Note: the PDK is modified. The flow below ran on ASAP7 with modified .lib files, in which the cells' delays, pin capacitances and power were randomly rescaled. The results are therefore not those of the original ASAP7. The other PDK files (.lef, .gds, wire RC) are unchanged.

`config.mk`:
```
export PLATFORM = asap7
export DESIGN_NAME = piso_serial_tx
export DESIGN_NICKNAME = d
export VERILOG_FILES = /design/src/rtl/tx_pkg.sv /design/src/rtl/bit_timer.sv /design/src/rtl/piso_serial_tx.sv
export SDC_FILE = /design/constraint.sdc
export NUM_CORES = 1
export LEC_CHECK = 0
export BC_NLDM_LIB_FILES = /design/modified/asap7sc7p5t_AO_RVT_FF_nldm_211120.lib /design/modified/asap7sc7p5t_INVBUF_RVT_FF_nldm_220122.lib /design/modified/asap7sc7p5t_OA_RVT_FF_nldm_211120.lib /design/modified/asap7sc7p5t_SIMPLE_RVT_FF_nldm_211120.lib /design/modified/asap7sc7p5t_SEQ_RVT_FF_nldm_220123.lib
export BUFFER_PORTS_ARGS = -buffer_cell BUFx2_ASAP7_75t_R
export CAP_MARGIN = 10
export CORE_AREA = 2 2 7.7 7.9
export CORNER = BC
export CTS_CLUSTER_DIAMETER = 40
export CTS_CLUSTER_SIZE = 16
export DETAILED_ROUTE_END_ITERATION = 6
export DIE_AREA = 0 0 9.7 9.9
export PLACE_DENSITY = 0.81
export SLEW_MARGIN = 20
export SYNTH_ARGS = -nofsm -noshare
export SYNTH_HDL_FRONTEND = slang
export SYNTH_SLANG_ARGS = --single-unit
```
`constraint.sdc`:
```
# times in ps, capacitances in fF
create_clock -name clk -period 340 [get_ports clk]
set_clock_uncertainty 15 [all_clocks]
set_input_delay 68 -clock clk [delete_from_list [all_inputs] [get_ports clk]]
set_output_delay 68 -clock clk [all_outputs]
set_load 5 [all_outputs]
```
`src/rtl/tx_pkg.sv`:
```
// Shared state encoding, idle line level and frame-size helper for the serial frame transmitter.
package tx_pkg;

    typedef enum logic [2:0] {
        IDLE,
        START,
        DATA,
        PARITY,
        STOP
    } tx_state_t;

    localparam logic IDLE_LEVEL = 1'b1;

    // Bits on the wire per frame: start + data + optional parity + stop.
    function automatic int frame_bits(input int width, input bit parity);
        return width + 2 + (parity ? 1 : 0);
    endfunction

endpackage

```
`src/rtl/bit_timer.sv`:
```
// Bit-period timer: counts 0..BIT_CYCLES-1 while run is high and flags the last cycle of each period.
module bit_timer #(
    parameter int BIT_CYCLES = 4
) (
    input  logic clk,
    input  logic clr_n,
    input  logic run,
    output logic tick
);

    localparam int CW = (BIT_CYCLES > 1) ? $clog2(BIT_CYCLES) : 1;
    localparam logic [CW-1:0] LAST = CW'(BIT_CYCLES - 1);

    logic [CW-1:0] count;

    always_ff @(posedge clk) begin
        if (!clr_n || !run || count == LAST) begin
            count <= '0;
        end else begin
            count <= count + CW'(1);
        end
    end

    assign tick = run && (count == LAST);

endmodule

```
`src/rtl/piso_serial_tx.sv`:
```
// Parallel-in/serial-out frame transmitter (start, data, optional parity, stop) with a true/complement line pair.
// Optional even-parity bit is enabled by defining TX_PARITY_EN.
module piso_serial_tx
    import tx_pkg::*;
#(
    parameter int WIDTH      = 8,
    parameter int BIT_CYCLES = 4,
    parameter int LSB_FIRST  = 1
) (
    input  logic             clk,
    input  logic             clr_n,
    input  logic             load,
    input  logic [WIDTH-1:0] din,
    output logic             busy,
    output logic             done,
    output logic             ser_out,
    output logic             ser_out_b
);

    localparam int IW = (WIDTH > 1) ? $clog2(WIDTH) : 1;
    localparam logic [IW-1:0] LAST_IDX = IW'(WIDTH - 1);

    tx_state_t        state;
    logic [WIDTH-1:0] sreg;
    logic [WIDTH-1:0] sreg_shift;
    logic [IW-1:0]    bit_idx;
    logic             tick;
`ifdef TX_PARITY_EN
    logic             parity_bit;
`endif

    bit_timer #(.BIT_CYCLES(BIT_CYCLES)) u_bit_timer (
        .clk   (clk),
        .clr_n (clr_n),
        .run   (state != IDLE),
        .tick  (tick)
    );

    // The bit on the wire is always the leading end of the shift register.
    function automatic logic lead_bit(input logic [WIDTH-1:0] v);
        return (LSB_FIRST != 0) ? v[0] : v[WIDTH-1];
    endfunction

    always_comb begin
        sreg_shift = (LSB_FIRST != 0) ? (sreg >> 1) : (sreg << 1);
    end

    always_ff @(posedge clk) begin
        if (!clr_n) begin
            state     <= IDLE;
            sreg      <= '0;
            bit_idx   <= '0;
            busy      <= 1'b0;
            done      <= 1'b0;
            ser_out   <= IDLE_LEVEL;
            ser_out_b <= ~IDLE_LEVEL;
`ifdef TX_PARITY_EN
            parity_bit <= 1'b0;
`endif
        end else begin
            done <= 1'b0;
            case (state)
                IDLE: begin
                    if (load) begin
                        state     <= START;
                        sreg      <= din;
                        bit_idx   <= '0;
                        busy      <= 1'b1;
                        ser_out   <= 1'b0;
                        ser_out_b <= 1'b1;
`ifdef TX_PARITY_EN
                        parity_bit <= ^din;
`endif
                    end
                end
                START: begin
                    if (tick) begin
                        state     <= DATA;
                        ser_out   <= lead_bit(sreg);
                        ser_out_b <= ~lead_bit(sreg);
                    end
                end
                DATA: begin
                    if (tick) begin
                        if (bit_idx == LAST_IDX) begin
`ifdef TX_PARITY_EN
                            state     <= PARITY;
                            ser_out   <= parity_bit;
                            ser_out_b <= ~parity_bit;
`else
                            state     <= STOP;
                            ser_out   <= IDLE_LEVEL;
                            ser_out_b <= ~IDLE_LEVEL;
`endif
                        end else begin
                            bit_idx   <= bit_idx + IW'(1);
                            sreg      <= sreg_shift;
                            ser_out   <= lead_bit(sreg_shift);
                            ser_out_b <= ~lead_bit(sreg_shift);
                        end
                    end
                end
`ifdef TX_PARITY_EN
                PARITY: begin
                    if (tick) begin
                        state     <= STOP;
                        ser_out   <= IDLE_LEVEL;
                        ser_out_b <= ~IDLE_LEVEL;
                    end
                end
`endif
                STOP: begin
                    if (tick) begin
                        state <= IDLE;
                        busy  <= 1'b0;
                        done  <= 1'b1;
                    end
                end
                default: begin
                    state     <= IDLE;
                    busy      <= 1'b0;
                    ser_out   <= IDLE_LEVEL;
                    ser_out_b <= ~IDLE_LEVEL;
                end
            endcase
        end
    end

endmodule

```
`asap7_excerpts/config.mk`:
```
# From asap7/config.mk (excerpt)
# A value set with ?= is a default, which the design's own settings replace.
export DONT_USE_CELLS          = *x1p*_ASAP7* *xp*_ASAP7*
export DONT_USE_CELLS          += SDF* ICG*
export IO_PLACER_H             ?= M4
export IO_PLACER_V             ?= M5
export PLACE_DENSITY ?= 0.60
export MIN_ROUTING_LAYER       ?= M2
export MIN_CLK_ROUTING_LAYER   ?= M4
export MAX_ROUTING_LAYER       ?= M7
```
`asap7_excerpts/tech.lef`:
```
# From asap7/lef/asap7_tech_1x_201209.lef (excerpt)
LAYER M2
  TYPE ROUTING ;
  DIRECTION HORIZONTAL ;
  WIDTH 0.018 ;
  PITCH 0.045 0.036 ;
END M2
LAYER M3
  TYPE ROUTING ;
  DIRECTION VERTICAL ;
  PITCH 0.036 ;
  WIDTH 0.018 ;
END M3
LAYER M4
  TYPE ROUTING ;
  DIRECTION HORIZONTAL ;
  PITCH 0.048 ;
  WIDTH 0.024 ;
END M4
LAYER M5
  TYPE ROUTING ;
  DIRECTION VERTICAL ;
  PITCH 0.048 ;
  WIDTH 0.024 ;
END M5
LAYER M6
  TYPE ROUTING ;
  DIRECTION HORIZONTAL ;
  PITCH 0.064 ;
  WIDTH 0.032 ;
END M6
LAYER M7
  TYPE ROUTING ;
  DIRECTION VERTICAL ;
  PITCH 0.064 ;
  WIDTH 0.032 ;
  TYPE ROUTING ;
  DIRECTION VERTICAL ;
END M7
# From asap7/lef/asap7sc7p5t_28_R_1x_220121a.lef (excerpt)
SITE asap7sc7p5t
  CLASS CORE ;
  SIZE 0.054 BY 0.270 ;
END asap7sc7p5t
```
`asap7_excerpts/setRC.tcl`:
```
# From asap7/setRC.tcl (excerpt)
# Resistance in kohm and capacitance in fF, per um of wire. Final timing uses extracted values instead.
set_layer_rc -layer M2 -resistance 4.62311E-02 -capacitance 1.84542E-01
set_layer_rc -layer M3 -resistance 3.63251E-02 -capacitance 1.53955E-01
set_layer_rc -layer M4 -resistance 2.03083E-02 -capacitance 1.89434E-01
set_layer_rc -layer M5 -resistance 1.93005E-02 -capacitance 1.71593E-01
set_layer_rc -layer M6 -resistance 1.18619E-02 -capacitance 1.76146E-01
set_layer_rc -layer M7 -resistance 1.25311E-02 -capacitance 1.47030E-01
set_wire_rc -signal -resistance 3.23151E-02 -capacitance 1.73323E-01
set_wire_rc -clock -resistance 5.13971E-02 -capacitance 1.44549E-01
```
`asap7_excerpts/modified/cells.lib`:
```
/* modified .lib: these are not the original PDK's values */
/* Excerpt of the modified library that the flow read. It holds, for a selection of cell families,
   the type with the most instances after synthesis. It also covers part of the worst setup path
   after layout. Some of that path's arcs have their delay table, with only the index points near
   the path's slews and loads. Further tables are examples, with their first few index points only.
   All files have the units and conditions of the first. Other cells, attributes and tables are
   omitted. */
/* /design/modified/asap7sc7p5t_AO_RVT_FF_nldm_211120.lib (modified) */
library (asap7sc7p5t_AO_RVT_FF_nldm_211120) {
  delay_model : table_lookup;
  capacitive_load_unit (1,ff);
  leakage_power_unit : "1pW";
  time_unit : "1ps";
  voltage_unit : "1V";
  input_threshold_pct_fall : 50;
  input_threshold_pct_rise : 50;
  nom_voltage : 0.77;
  output_threshold_pct_fall : 50;
  output_threshold_pct_rise : 50;
  slew_lower_threshold_pct_fall : 10;
  slew_lower_threshold_pct_rise : 10;
  slew_upper_threshold_pct_fall : 90;
  slew_upper_threshold_pct_rise : 90;
  lu_table_template (delay_template_7x7_x1) {
    variable_1 : input_net_transition;
    variable_2 : total_output_net_capacitance;
  }
  power_lut_template (power_template_7x7_x1) {
    variable_1 : input_transition_time;
    variable_2 : total_output_net_capacitance;
  }
  cell (AO21x1_ASAP7_75t_R) {
    area : 0.08748;
    leakage_power () {
      value : 86.936;
    }
    pin (Y) {
      direction : output;
      function : "(A1 * A2) + (B)";
      timing () {
        related_pin : "A1";
        timing_sense : positive_unate;
        timing_type : combinational;
        cell_rise (delay_template_7x7_x1) {
          index_1 ("5, 10, 20");
          index_2 ("0.72, 1.44");
          values ( \
            "11.6902, 13.8468", \
            "12.5226, 14.6827", \
            "13.9008, 16.1004" \
          );
        }
      }
      internal_power () {
        related_pin : "B";
        when : "(!A1 * !A2)";
        rise_power (power_template_7x7_x1) {
          index_1 ("5, 10, 20");
          index_2 ("0.72, 1.44");
          values ( \
            "0.127054, 0.133031", \
            "0.120954, 0.125872", \
            "0.117382, 0.12184" \
          );
        }
      }
    }
    pin (A1) {
      direction : input;
      capacitance : 0.861811;
    }
    pin (A2) {
      direction : input;
      capacitance : 0.8815;
    }
    pin (B) {
      direction : input;
      capacitance : 0.881904;
    }
  }
}
/* /design/modified/asap7sc7p5t_INVBUF_RVT_FF_nldm_220122.lib (modified) */
library (asap7sc7p5t_INVBUF_RVT_FF_nldm_211120) {
  lu_table_template (delay_template_7x7_x1) {
    variable_1 : input_net_transition;
    variable_2 : total_output_net_capacitance;
  }
  cell (BUFx2_ASAP7_75t_R) {
    area : 0.0729;
    leakage_power () {
      value : 89.588;
    }
    pin (Y) {
      direction : output;
      function : "A";
      timing () {
        related_pin : "A";
        timing_sense : positive_unate;
        timing_type : combinational;
        cell_rise (delay_template_7x7_x1) {
          index_1 ("5, 10");
          index_2 ("1.44, 2.88, 5.76");
          values ( \
            "17.9662, 21.2041, 26.9457", \
            "20.125, 23.3547, 29.0997" \
          );
        }
      }
    }
    pin (A) {
      direction : input;
      capacitance : 0.69245;
    }
  }
  cell (INVx1_ASAP7_75t_R) {
    area : 0.04374;
    leakage_power () {
      value : 20.8744;
    }
    pin (Y) {
      direction : output;
      function : "!A";
      timing () {
        related_pin : "A";
        timing_sense : negative_unate;
        timing_type : combinational;
        cell_fall (delay_template_7x7_x1) {
          index_1 ("40, 80");
          index_2 ("5.76, 11.52, 23.04");
          values ( \
            "35.9699, 53.9971, 89.0628", \
            "47.0275, 70.0062, 105.754" \
          );
        }
      }
    }
    pin (A) {
      direction : input;
      capacitance : 0.943528;
    }
  }
}
/* /design/modified/asap7sc7p5t_OA_RVT_FF_nldm_211120.lib (modified) */
library (asap7sc7p5t_OA_RVT_FF_nldm_211120) {
  lu_table_template (delay_template_7x7_x1) {
    variable_1 : input_net_transition;
    variable_2 : total_output_net_capacitance;
  }
  power_lut_template (power_template_7x7_x1) {
    variable_1 : input_transition_time;
    variable_2 : total_output_net_capacitance;
  }
  cell (OA211x2_ASAP7_75t_R) {
    area : 0.11664;
    leakage_power () {
      value : 86.7973;
    }
    pin (Y) {
      direction : output;
      function : "(A1 * B * C) + (A2 * B * C)";
      timing () {
        related_pin : "A1";
        timing_sense : positive_unate;
        timing_type : combinational;
        cell_rise (delay_template_7x7_x1) {
          index_1 ("40, 80");
          index_2 ("1.44, 2.88");
          values ( \
            "44.2422, 48.8182", \
            "53.6638, 58.2511" \
          );
        }
        cell_fall (delay_template_7x7_x1) {
          index_1 ("40, 80");
          index_2 ("2.88, 5.76, 11.52");
          values ( \
            "51.295, 58.5109, 70.7154", \
            "61.4443, 68.9352, 81.424" \
          );
        }
      }
      internal_power () {
        related_pin : "C";
        when : "(!A1 * A2 * B)";
        rise_power (power_template_7x7_x1) {
          index_1 ("5, 10, 20");
          index_2 ("1.44, 2.88, 5.76");
          values ( \
            "0.195916, 0.201037, 0.20892", \
            "0.194099, 0.199047, 0.206998", \
            "0.191844, 0.196024, 0.198462" \
          );
        }
      }
    }
    pin (A1) {
      direction : input;
      capacitance : 0.649399;
    }
    pin (A2) {
      direction : input;
      capacitance : 0.684503;
    }
    pin (B) {
      direction : input;
      capacitance : 0.52442;
    }
    pin (C) {
      direction : input;
      capacitance : 0.536713;
    }
  }
}
/* /design/modified/asap7sc7p5t_SIMPLE_RVT_FF_nldm_211120.lib (modified) */
library (asap7sc7p5t_SIMPLE_RVT_FF_nldm_250407) {
  lu_table_template (delay_template_7x7) {
    variable_1 : input_net_transition;
    variable_2 : total_output_net_capacitance;
  }
  cell (AND3x1_ASAP7_75t_R) {
    area : 0.08748;
    cell_leakage_power : 74.7995;
    leakage_power () {
      value : 74.7995;
    }
    pin (Y) {
      direction : output;
      function : "(A * B * C)";
      timing () {
        related_pin : "A";
        timing_sense : positive_unate;
        timing_type : combinational;
        cell_rise (delay_template_7x7) {
          index_1 ("5, 10, 20");
          index_2 ("0.72, 1.44, 2.88");
          values ( \
            "16.0344, 18.6404, 23.0903", \
            "17.3127, 19.9042, 24.3472", \
            "19.8466, 22.4517, 26.9087" \
          );
        }
      }
    }
    pin (A) {
      direction : input;
      capacitance : 0.77092;
    }
    pin (B) {
      direction : input;
      capacitance : 0.722687;
    }
    pin (C) {
      direction : input;
      capacitance : 0.761592;
    }
  }
  cell (NAND2x1_ASAP7_75t_R) {
    area : 0.08748;
    cell_leakage_power : 78.8646;
    leakage_power () {
      value : 78.8646;
    }
    pin (Y) {
      direction : output;
      function : "(!A) + (!B)";
    }
    pin (A) {
      direction : input;
      capacitance : 1.26241;
    }
    pin (B) {
      direction : input;
      capacitance : 1.26424;
    }
  }
  cell (NAND2x2_ASAP7_75t_R) {
    area : 0.1458;
    pin (Y) {
      direction : output;
      function : "(!A) + (!B)";
      timing () {
        related_pin : "B";
        timing_sense : negative_unate;
        timing_type : combinational;
        cell_rise (delay_template_7x7) {
          index_1 ("40, 80, 160");
          index_2 ("5.76, 11.52");
          values ( \
            "38.0942, 53.2935", \
            "51.2495, 71.2233", \
            "70.4041, 96.828" \
          );
        }
      }
    }
    pin (A) {
      direction : input;
      capacitance : 2.45594;
    }
    pin (B) {
      direction : input;
      capacitance : 2.59946;
    }
  }
  cell (NOR3x1_ASAP7_75t_R) {
    area : 0.16038;
    cell_leakage_power : 48.0018;
    leakage_power () {
      value : 48.0018;
    }
    pin (Y) {
      direction : output;
      function : "(!A * !B * !C)";
      timing () {
        related_pin : "A";
        timing_sense : negative_unate;
        timing_type : combinational;
        cell_rise (delay_template_7x7) {
          index_1 ("5, 10");
          index_2 ("0.72, 1.44");
          values ( \
            "7.9899, 10.4482", \
            "9.61264, 12.1039" \
          );
        }
      }
    }
    pin (A) {
      direction : input;
      capacitance : 1.99497;
    }
    pin (B) {
      direction : input;
      capacitance : 1.94112;
    }
    pin (C) {
      direction : input;
      capacitance : 1.88651;
    }
  }
  cell (OR4x1_ASAP7_75t_R) {
    area : 0.10206;
    cell_leakage_power : 66.2414;
    leakage_power () {
      value : 66.2414;
    }
    pin (Y) {
      direction : output;
      function : "(A) + (B) + (C) + (D)";
      timing () {
        related_pin : "A";
        timing_sense : positive_unate;
        timing_type : combinational;
        cell_rise (delay_template_7x7) {
          index_1 ("5, 10, 20");
          index_2 ("0.72, 1.44");
          values ( \
            "12.385, 14.9422", \
            "14.1546, 16.7148", \
            "16.5939, 19.2052" \
          );
        }
      }
    }
    pin (A) {
      direction : input;
      capacitance : 0.801455;
    }
    pin (B) {
      direction : input;
      capacitance : 0.748647;
    }
    pin (C) {
      direction : input;
      capacitance : 0.747047;
    }
    pin (D) {
      direction : input;
      capacitance : 0.76914;
    }
  }
  cell (XOR2x2_ASAP7_75t_R) {
    area : 0.16038;
    cell_leakage_power : 134.062;
    leakage_power () {
      value : 134.062;
    }
    pin (Y) {
      direction : output;
      function : "(A * !B) + (!A * B)";
      timing () {
        related_pin : "A";
        timing_sense : non_unate;
        timing_type : combinational;
        cell_rise (delay_template_7x7) {
          index_1 ("5, 10");
          index_2 ("1.44, 2.88");
          values ( \
            "28.8692, 32.1002", \
            "30.703, 33.9391" \
          );
        }
      }
    }
    pin (A) {
      direction : input;
      capacitance : 1.05558;
    }
    pin (B) {
      direction : input;
      capacitance : 1.14664;
    }
  }
}
/* /design/modified/asap7sc7p5t_SEQ_RVT_FF_nldm_220123.lib (modified) */
library (asap7sc7p5t_SEQ_RVT_FF_nldm_220123) {
  lu_table_template (delay_template_7x7) {
    variable_1 : input_net_transition;
    variable_2 : total_output_net_capacitance;
  }
  power_lut_template (passive_power_template_7x1) {
    variable_1 : input_transition_time;
  }
  cell (DFFHQNx1_ASAP7_75t_R) {
    area : 0.2916;
    leakage_power () {
      value : 110.01;
    }
    pin (QN) {
      direction : output;
      function : "IQN";
      timing () {
        related_pin : "CLK";
        timing_sense : non_unate;
        timing_type : rising_edge;
        cell_rise (delay_template_7x7) {
          index_1 ("40, 80");
          index_2 ("5.76, 11.52");
          values ( \
            "64.8525, 82.2454", \
            "70.1131, 87.4948" \
          );
        }
      }
    }
    pin (CLK) {
      direction : input;
      capacitance : 0.704713;
      internal_power () {
        when : "(!D * !QN)";
        fall_power (passive_power_template_7x1) {
          index_1 ("5, 10, 20");
          values ( \
            "0.905123, 0.897817, 0.891314" \
          );
        }
      }
    }
    pin (D) {
      direction : input;
      capacitance : 0.838823;
    }
    ff (IQN,IQNN) {
      clocked_on : "CLK";
      next_state : "!D";
    }
  }
}
```
The following results are with the modified .lib, not the original.
# --- Word level (Yosys, flattened, before mapping) ---
# Index checks and enable logic that the tools add are counted.
word_totals:
  ff_bits: 20
op_classes:
  n_addsub: 2
  eq_ne: 11
  n_mux: 27
  bitwise: 4
  n_reduce_logical: 14
ops:
  columns: ["op", "n"]
  rows:
  - ["two-way mux 3 bit", 8]
  - ["two-way mux 8 bit", 3]
  - ["case mux 8 bit (2 select lines)", 1]
  - ["inequality test 2 bit, second input constant", 6]
  - ["case mux 3 bit (4 select lines)", 1]
  - ["two-way mux 1 bit", 10]
  - ["case mux 1 bit (4 select lines)", 2]
  - ["AND reduction 4 bit", 2]
  - ["== test 3 bit, second input constant", 2]
  - ["case mux 3 bit (2 select lines)", 1]
  - ["AND reduction 5 bit", 1]
  - ["inverter 1 bit", 4]
  - ["adder 3 x 1 -> 3 bit, second input constant", 1]
  - ["== test 3 x 1 -> 1 bit, second input constant", 1]
  - ["== test 3 x 2 -> 1 bit, second input constant", 1]
  - ["logical NOT 3 bit", 1]
  - ["case mux 1 bit (3 select lines)", 1]
  - ["AND reduction 3 bit", 1]
  - ["nonzero test 3 bit", 1]
  - ["adder 2 x 1 -> 2 bit, second input constant", 1]
  - ["== test 2 bit, second input constant", 1]
  - ["logical NOT 1 bit", 2]
  - ["logical OR 1 bit", 2]
  - ["AND reduction 2 bit", 1]
  - ["3 further kinds", 3]

# --- Logic depth before layout (Yosys ltp) ---
depth:
  ltp_word: 4
  depth_mapped: 6

# --- Modules after synthesis ---
# From an unflattened synthesis, not the netlist that was laid out.
hier_totals:
  cells_unflattened: 116
  hier_area_um2: 15.542
modules_own_cells:
  columns: ["mod", "instances", "cells_each", "area_each_um2"]
  rows:
  - ["piso_serial_tx", 1, 108, 14.420]
  - ["bit_timer", 1, 8, 1.123]

# --- Worst setup path after synthesis ---
# Ideal clock, no wire load.
synth_path:
  path_kind: "reg-to-reg"
  from: "register bit_idx[0]"
  to: "register sreg[1]"
  setup_ps: 13.2
  arrival_time_ps: 234.9
  required_ps: 311.8
  path_slack_ps: 76.9
  path_stages_with_launch: 6
  path_cell_list: "DFFHQNx1 OR4x1 OA211x2 BUFx6f AO21x1 OA211x2"
synth_between:
  elab_chain_cells: 3
synth_lines:
  columns: ["element", "line_no", "source"]
  rows:
  - ["start: declaration", "piso_serial_tx.sv:26", "logic [IW-1:0] bit_idx;"]
  - ["start signal: assignment", "piso_serial_tx.sv:96", "bit_idx <= bit_idx + IW'(1);"]
  - ["== test 3 bit", "piso_serial_tx.sv:85", "if (bit_idx == LAST_IDX) begin"]
  - ["inequality test 2 bit (no line)", null, null]
  - ["AND reduction 4 bit (no line)", null, null]
  - ["end signal: assignment", "piso_serial_tx.sv:66", "sreg <= din;"]
  - ["end signal: assignment", "piso_serial_tx.sv:97", "sreg <= sreg_shift;"]
  - ["end: declaration", "piso_serial_tx.sv:24", "logic [WIDTH-1:0] sreg;"]
# Every way passes these cells.
# A chain may end at the register's enable or synchronous reset.

# --- Final worst setup path ---
layout_path:
  from: "register state[1]"
  to: "register sreg[4]"
layout_between:
  elab_chain_cells: 4
layout_lines:
  columns: ["element", "line_no", "source"]
  rows:
  - ["start: declaration", "piso_serial_tx.sv:23", "tx_state_t state;"]
  - ["start signal: assignment", "piso_serial_tx.sv:50", "state <= IDLE;"]
  - ["start signal: assignment", "piso_serial_tx.sv:65", "state <= START;"]
  - ["start signal: assignment", "piso_serial_tx.sv:78", "state <= DATA;"]
  - ["nonzero test 3 bit", "piso_serial_tx.sv:35", ".run (state != IDLE),"]
  - ["logical AND 1 bit", "bit_timer.sv:24", "assign tick = run && (count == LAST);"]
  - ["inequality test 2 bit (no line)", null, null]
  - ["AND reduction 4 bit (no line)", null, null]
# Several ways; a longest one is shown, not always the timed one.

# --- Cells and area after synthesis, for the excerpt's cell types ---
synth_cells_by_type:
  columns: ["cell", "n", "area_um2"]
  rows:
  - ["INVx1", 21, 0.919]
  - ["DFFHQNx1", 20, 5.832]
  - ["AO21x1", 20, 1.750]
  - ["AND3x1", 13, 1.137]
  - ["OA211x2", 10, 1.166]
  - ["BUFx2", 9, 0.656]
  - ["NAND2x1", 5, 0.437]
  - ["OR4x1", 4, 0.408]
  - ["NOR3x1", 2, 0.321]
  - ["XOR2x2", 2, 0.321]
  - ["NAND2x2", 1, 0.146]
  - ["types not in the excerpt (19)", 32, 3.718]
  - ["total", 139, 16.811]

# --- Slew, load and delay along the final worst setup path ---
# Extracted parasitics: loads include the wires, and delays are computed at the effective capacitance, not at the whole load.
layout_path_start:
  path_kind: "reg-to-reg"
  launch_clk_at_ps: 56.2
layout_arcs:
  columns: ["cell", "arc", "edges", "input_wire_delay_ps", "in_slew_ps", "load_cap_fF", "arc_delay_ps", "out_arrival_ps"]
  rows:
  - ["DFFHQNx1", "CLK -> QN", "rise -> rise", 0.0, 49.7, 6.99, 69.5, 125.7]
  - ["INVx1", "A -> Y", "rise -> fall", 0.7, 54.9, 5.83, 40.2, 166.5]
  - ["OA211x2", "A1 -> Y", "fall -> fall", 0.4, 53.1, 8.52, 67.3, 234.3]
  - ["NAND2x2", "B -> Y", "fall -> rise", 1.1, 47.2, 7.75, 45.3, 280.6]
  - ["OA211x2", "A1 -> Y", "rise -> rise", 1.7, 64.5, 0.97, 48.5, 330.8]
layout_path_end:
  arrival_time_ps: 330.9
  required_ps: 367.9
  path_slack_ps: 36.9

The following results are with the modified .lib, not the original.
==> flow_summary.json <==
{
  "grt_overflow_total": 0,
  "cts.root.buffer_cell": "BUFx2_ASAP7_75t_R",
  "sequential_cell_area_um2": 5.83,
  "num_vias": 1259,
  "drc": 0,
  "fraction_of_the_cycle_the_final_worst_path_needs_pct": 89.1,
  "clock_network_latency_to_the_later_pin_of_the_worst_skew_pair_ps": 56,
  "holdWs_ps": 25.8,
  "grt_first_pass_wirelength_um": 499,
  "worstPathArrival_ps": 331,
  "routabilityCongestion": 0.483,
  "criticalPathCategory": "reg -> reg",
  "drt-initial-drc-count": 44,
  "synth_seq_area_share_pct": 34.7,
  "grt_setup_unrepaired": "false",
  "ant_nets": 0,
  "via_per_inst": 6.46,
  "p_sw_uw": 100,
  "finalCriticalPeriod_ps": 303,
  "postSynthAreaPerCell_um2": 0.121,
  "core_region_area_um2": 31.8,
  "initial_utilization_pct": 52.8,
  "postCtsResizedCells": 0,
  "area_growth_pct": 12.7,
  "post-cts-setup-buffers": 0,
  "synth.cell_area_um2": 16.8,
  "num_antenna_cells": 0,
  "cap_viol_max_count": 0,
  "worst_slack_ps": 36.9,
  "pwr-share-clk_pct": 17.9,
  "totalNegativeSetupSlack_ps": 0,
  "grt_start_max_net_pins": 20,
  "seqPwrFrac_pct": 49.4,
  "synth_top_area_share_pct": 34.7,
  "cts_tree": "built",
  "clock_tree.buffer_depth": 2,
  "cell_internal_pwr_uw": 181,
  "power_switching_share_pct": 35.6,
  "worst_ir_drop_vdd_mv": 7.13,
  "worstMarginPinSlew_ps": 113,
  "end_kind": "flop",
  "stdcell_area_um2": 19.0,
  "hold_class": "in -> reg",
  "run_status": "completed",
  "post_cts_hold_buffer_count": 0,
  "dp_worst_setup_slack_ps": 47.4,
  "wire_per_inst_um": 1.55,
  "clk_pin_slew_worst_paths_ps": 50,
  "io_buffers": 14,
  "final-setup-viol-count": 0,
  "layout_common_cells": "INVx1_ASAP7_75t_R, AO21x1_ASAP7_75t_R, DFFHQNx1_ASAP7_75t_R, BUFx2_ASAP7_75t_R, AND3x1_ASAP7_75t_R",
  "power.share.combinational_pct": 32.8,
  "fmax_ghz": 3.30,
  "final_nets": 165,
  "die_width_um": 9.70,
  "std_cell_rows": 21,
  "total_power_uw": 282,
  "total_clock_buffers_created_by_cts": 3,
  "yosys_warnings": 1,
  "synthesis.nets": 150,
  "final_common_cell": "INVx1_ASAP7_75t_R",
  "clock_sink_count": 20,
  "synthDistinctLibCells": 30,
  "yosysTopAreaCell": "DFFHQNx1_ASAP7_75t_R",
  "power.density_cell_area_nw_per_um2": 14900,
  "synth_top_cells_by_area": "DFFHQNx1_ASAP7_75t_R, AO21x1_ASAP7_75t_R, OA211x2_ASAP7_75t_R",
  "h_tree_lvls": 1,
  "first_global_vias": 1186,
  "crit_fanout": 8,
  "leakage_uw": 0.0101,
  "relative_slew_margins_pct": 64.7,
  "cp.required_ps": 368,
  "multi_input_area_um2": 8.97,
  "detail_route.first_pass.iterations": 4,
  "place_hpwl_um": 223,
  "placement.cell_area_um2": 18.7,
  "finalHoldViolations": 0,
  "cp-start-kind": "flop",
  "fp.dieArea_um2": 96.0,
  "die_height_um": 9.90,
  "synth_seq_cells": 20,
  "design.portCount": 15,
  "syn_inst": 139,
  "post_route_cells_drive_above_1_share_pct": 31.4,
  "wire_length_after_detailed_routing_um": 302,
  "grt.total_usage_pct": 3.89,
  "slew_viol_final": 0,
  "fillCellCount": 179
}
[power groups by stage]
stage               clock network (uW)  registers (uW)  logic (uW)
floorplan                            0             140        84.4
global placement                     0             142        91.1
detailed placement                   0             143        92.4
CTS                               50.6             139        92.6
global route                      53.9             140        96.0
finish                            50.3             139        92.3
[Yosys cell counts]
cell,count
INVx1_ASAP7_75t_R,21
AO21x1_ASAP7_75t_R,20
DFFHQNx1_ASAP7_75t_R,20
AND3x1_ASAP7_75t_R,13
OA211x2_ASAP7_75t_R,10
BUFx2_ASAP7_75t_R,9
NAND2x1_ASAP7_75t_R,5
AND2x2_ASAP7_75t_R,4
OR4x1_ASAP7_75t_R,4
AND4x1_ASAP7_75t_R,3
AOI21x1_ASAP7_75t_R,3
AO32x1_ASAP7_75t_R,2
NOR2x1_ASAP7_75t_R,2
NOR3x1_ASAP7_75t_R,2
OAI21x1_ASAP7_75t_R,2
OAI22x1_ASAP7_75t_R,2
OR3x1_ASAP7_75t_R,2
OR5x1_ASAP7_75t_R,2
XOR2x2_ASAP7_75t_R,2
AND4x2_ASAP7_75t_R,1
AOI22x1_ASAP7_75t_R,1
BUFx10_ASAP7_75t_R,1
BUFx3_ASAP7_75t_R,1
BUFx6f_ASAP7_75t_R,1
NAND2x2_ASAP7_75t_R,1
NAND3x1_ASAP7_75t_R,1
OA21x2_ASAP7_75t_R,1
OA31x2_ASAP7_75t_R,1
OR2x2_ASAP7_75t_R,1
OR3x2_ASAP7_75t_R,1
[flip-flops by register name (all words and copies together) (netlist names)]
signal             flops
done                   1
bit_idx                3
sreg                   8
state                  3
ser_out_b              1
u_bit_timer.count      2
ser_out                1
busy                   1
[final timing paths]
kind | start | to | slack (ps) | cells past startpoint
min | din[7] | sreg[7] | 26 | 4
min reg2reg | ser_out_b | ser_out_b | 29 | 1
max reg2reg | state[1] | sreg[4] | 37 | 4
max | state[1] | sreg[4] | 37 | 4
[worst max-delay path: stages (launching register included)]
cell and delay (ps):
DFFHQNx1_ASAP7_75t_R 69, INVx1_ASAP7_75t_R 40, OA211x2_ASAP7_75t_R 67, NAND2x2_ASAP7_75t_R 45, OA211x2_ASAP7_75t_R 49
[cell type report]
cell class	instances	share of cell area (%)
well taps	42	6.46
multi-input cells	86	47.3
clock inverters	1	0.385
repair buffers	22	9.08
inverters	21	4.85
flip-flops and latches	20	30.8
clock buffers	3	1.15
[logic make-up (layout without fill, tap and decap cells)]
family                 after synthesis  after routing  share of synthesized area (%)
AO/OA/AOI/OAI                       42             42                           26.7
flip-flops                          20             20                           34.7
AND/OR/NAND/NOR                     42             42                           24.7
buffers and inverters               33             47                           12.0
XOR/XNOR                             2              2                           1.91
[metal layers]
layer / global-route usage [%] / up-vias / wire [um]
M1: - / 512 / -
M4: 0.775 / 14 / 17
M7: 0 / - / 0
M3: 7.31 / 69 / 145
M5: 2.70 / 0 / 22
M2: 8.24 / 664 / 116
M6: 0 / 0 / 0
[per-stage QoR]
| step | cells | utilization, % |
|---|---|---|
| after floorplan | 139 | - |
| after detailed placement | 191 | 58.6 |
| final | 195 | 59.5 |
| after CTS | 195 | 59.5 |
| after global routing | 195 | 59.5 |
| after global placement | 191 | 58.6 |
Power figures use the tool's default switching activity.
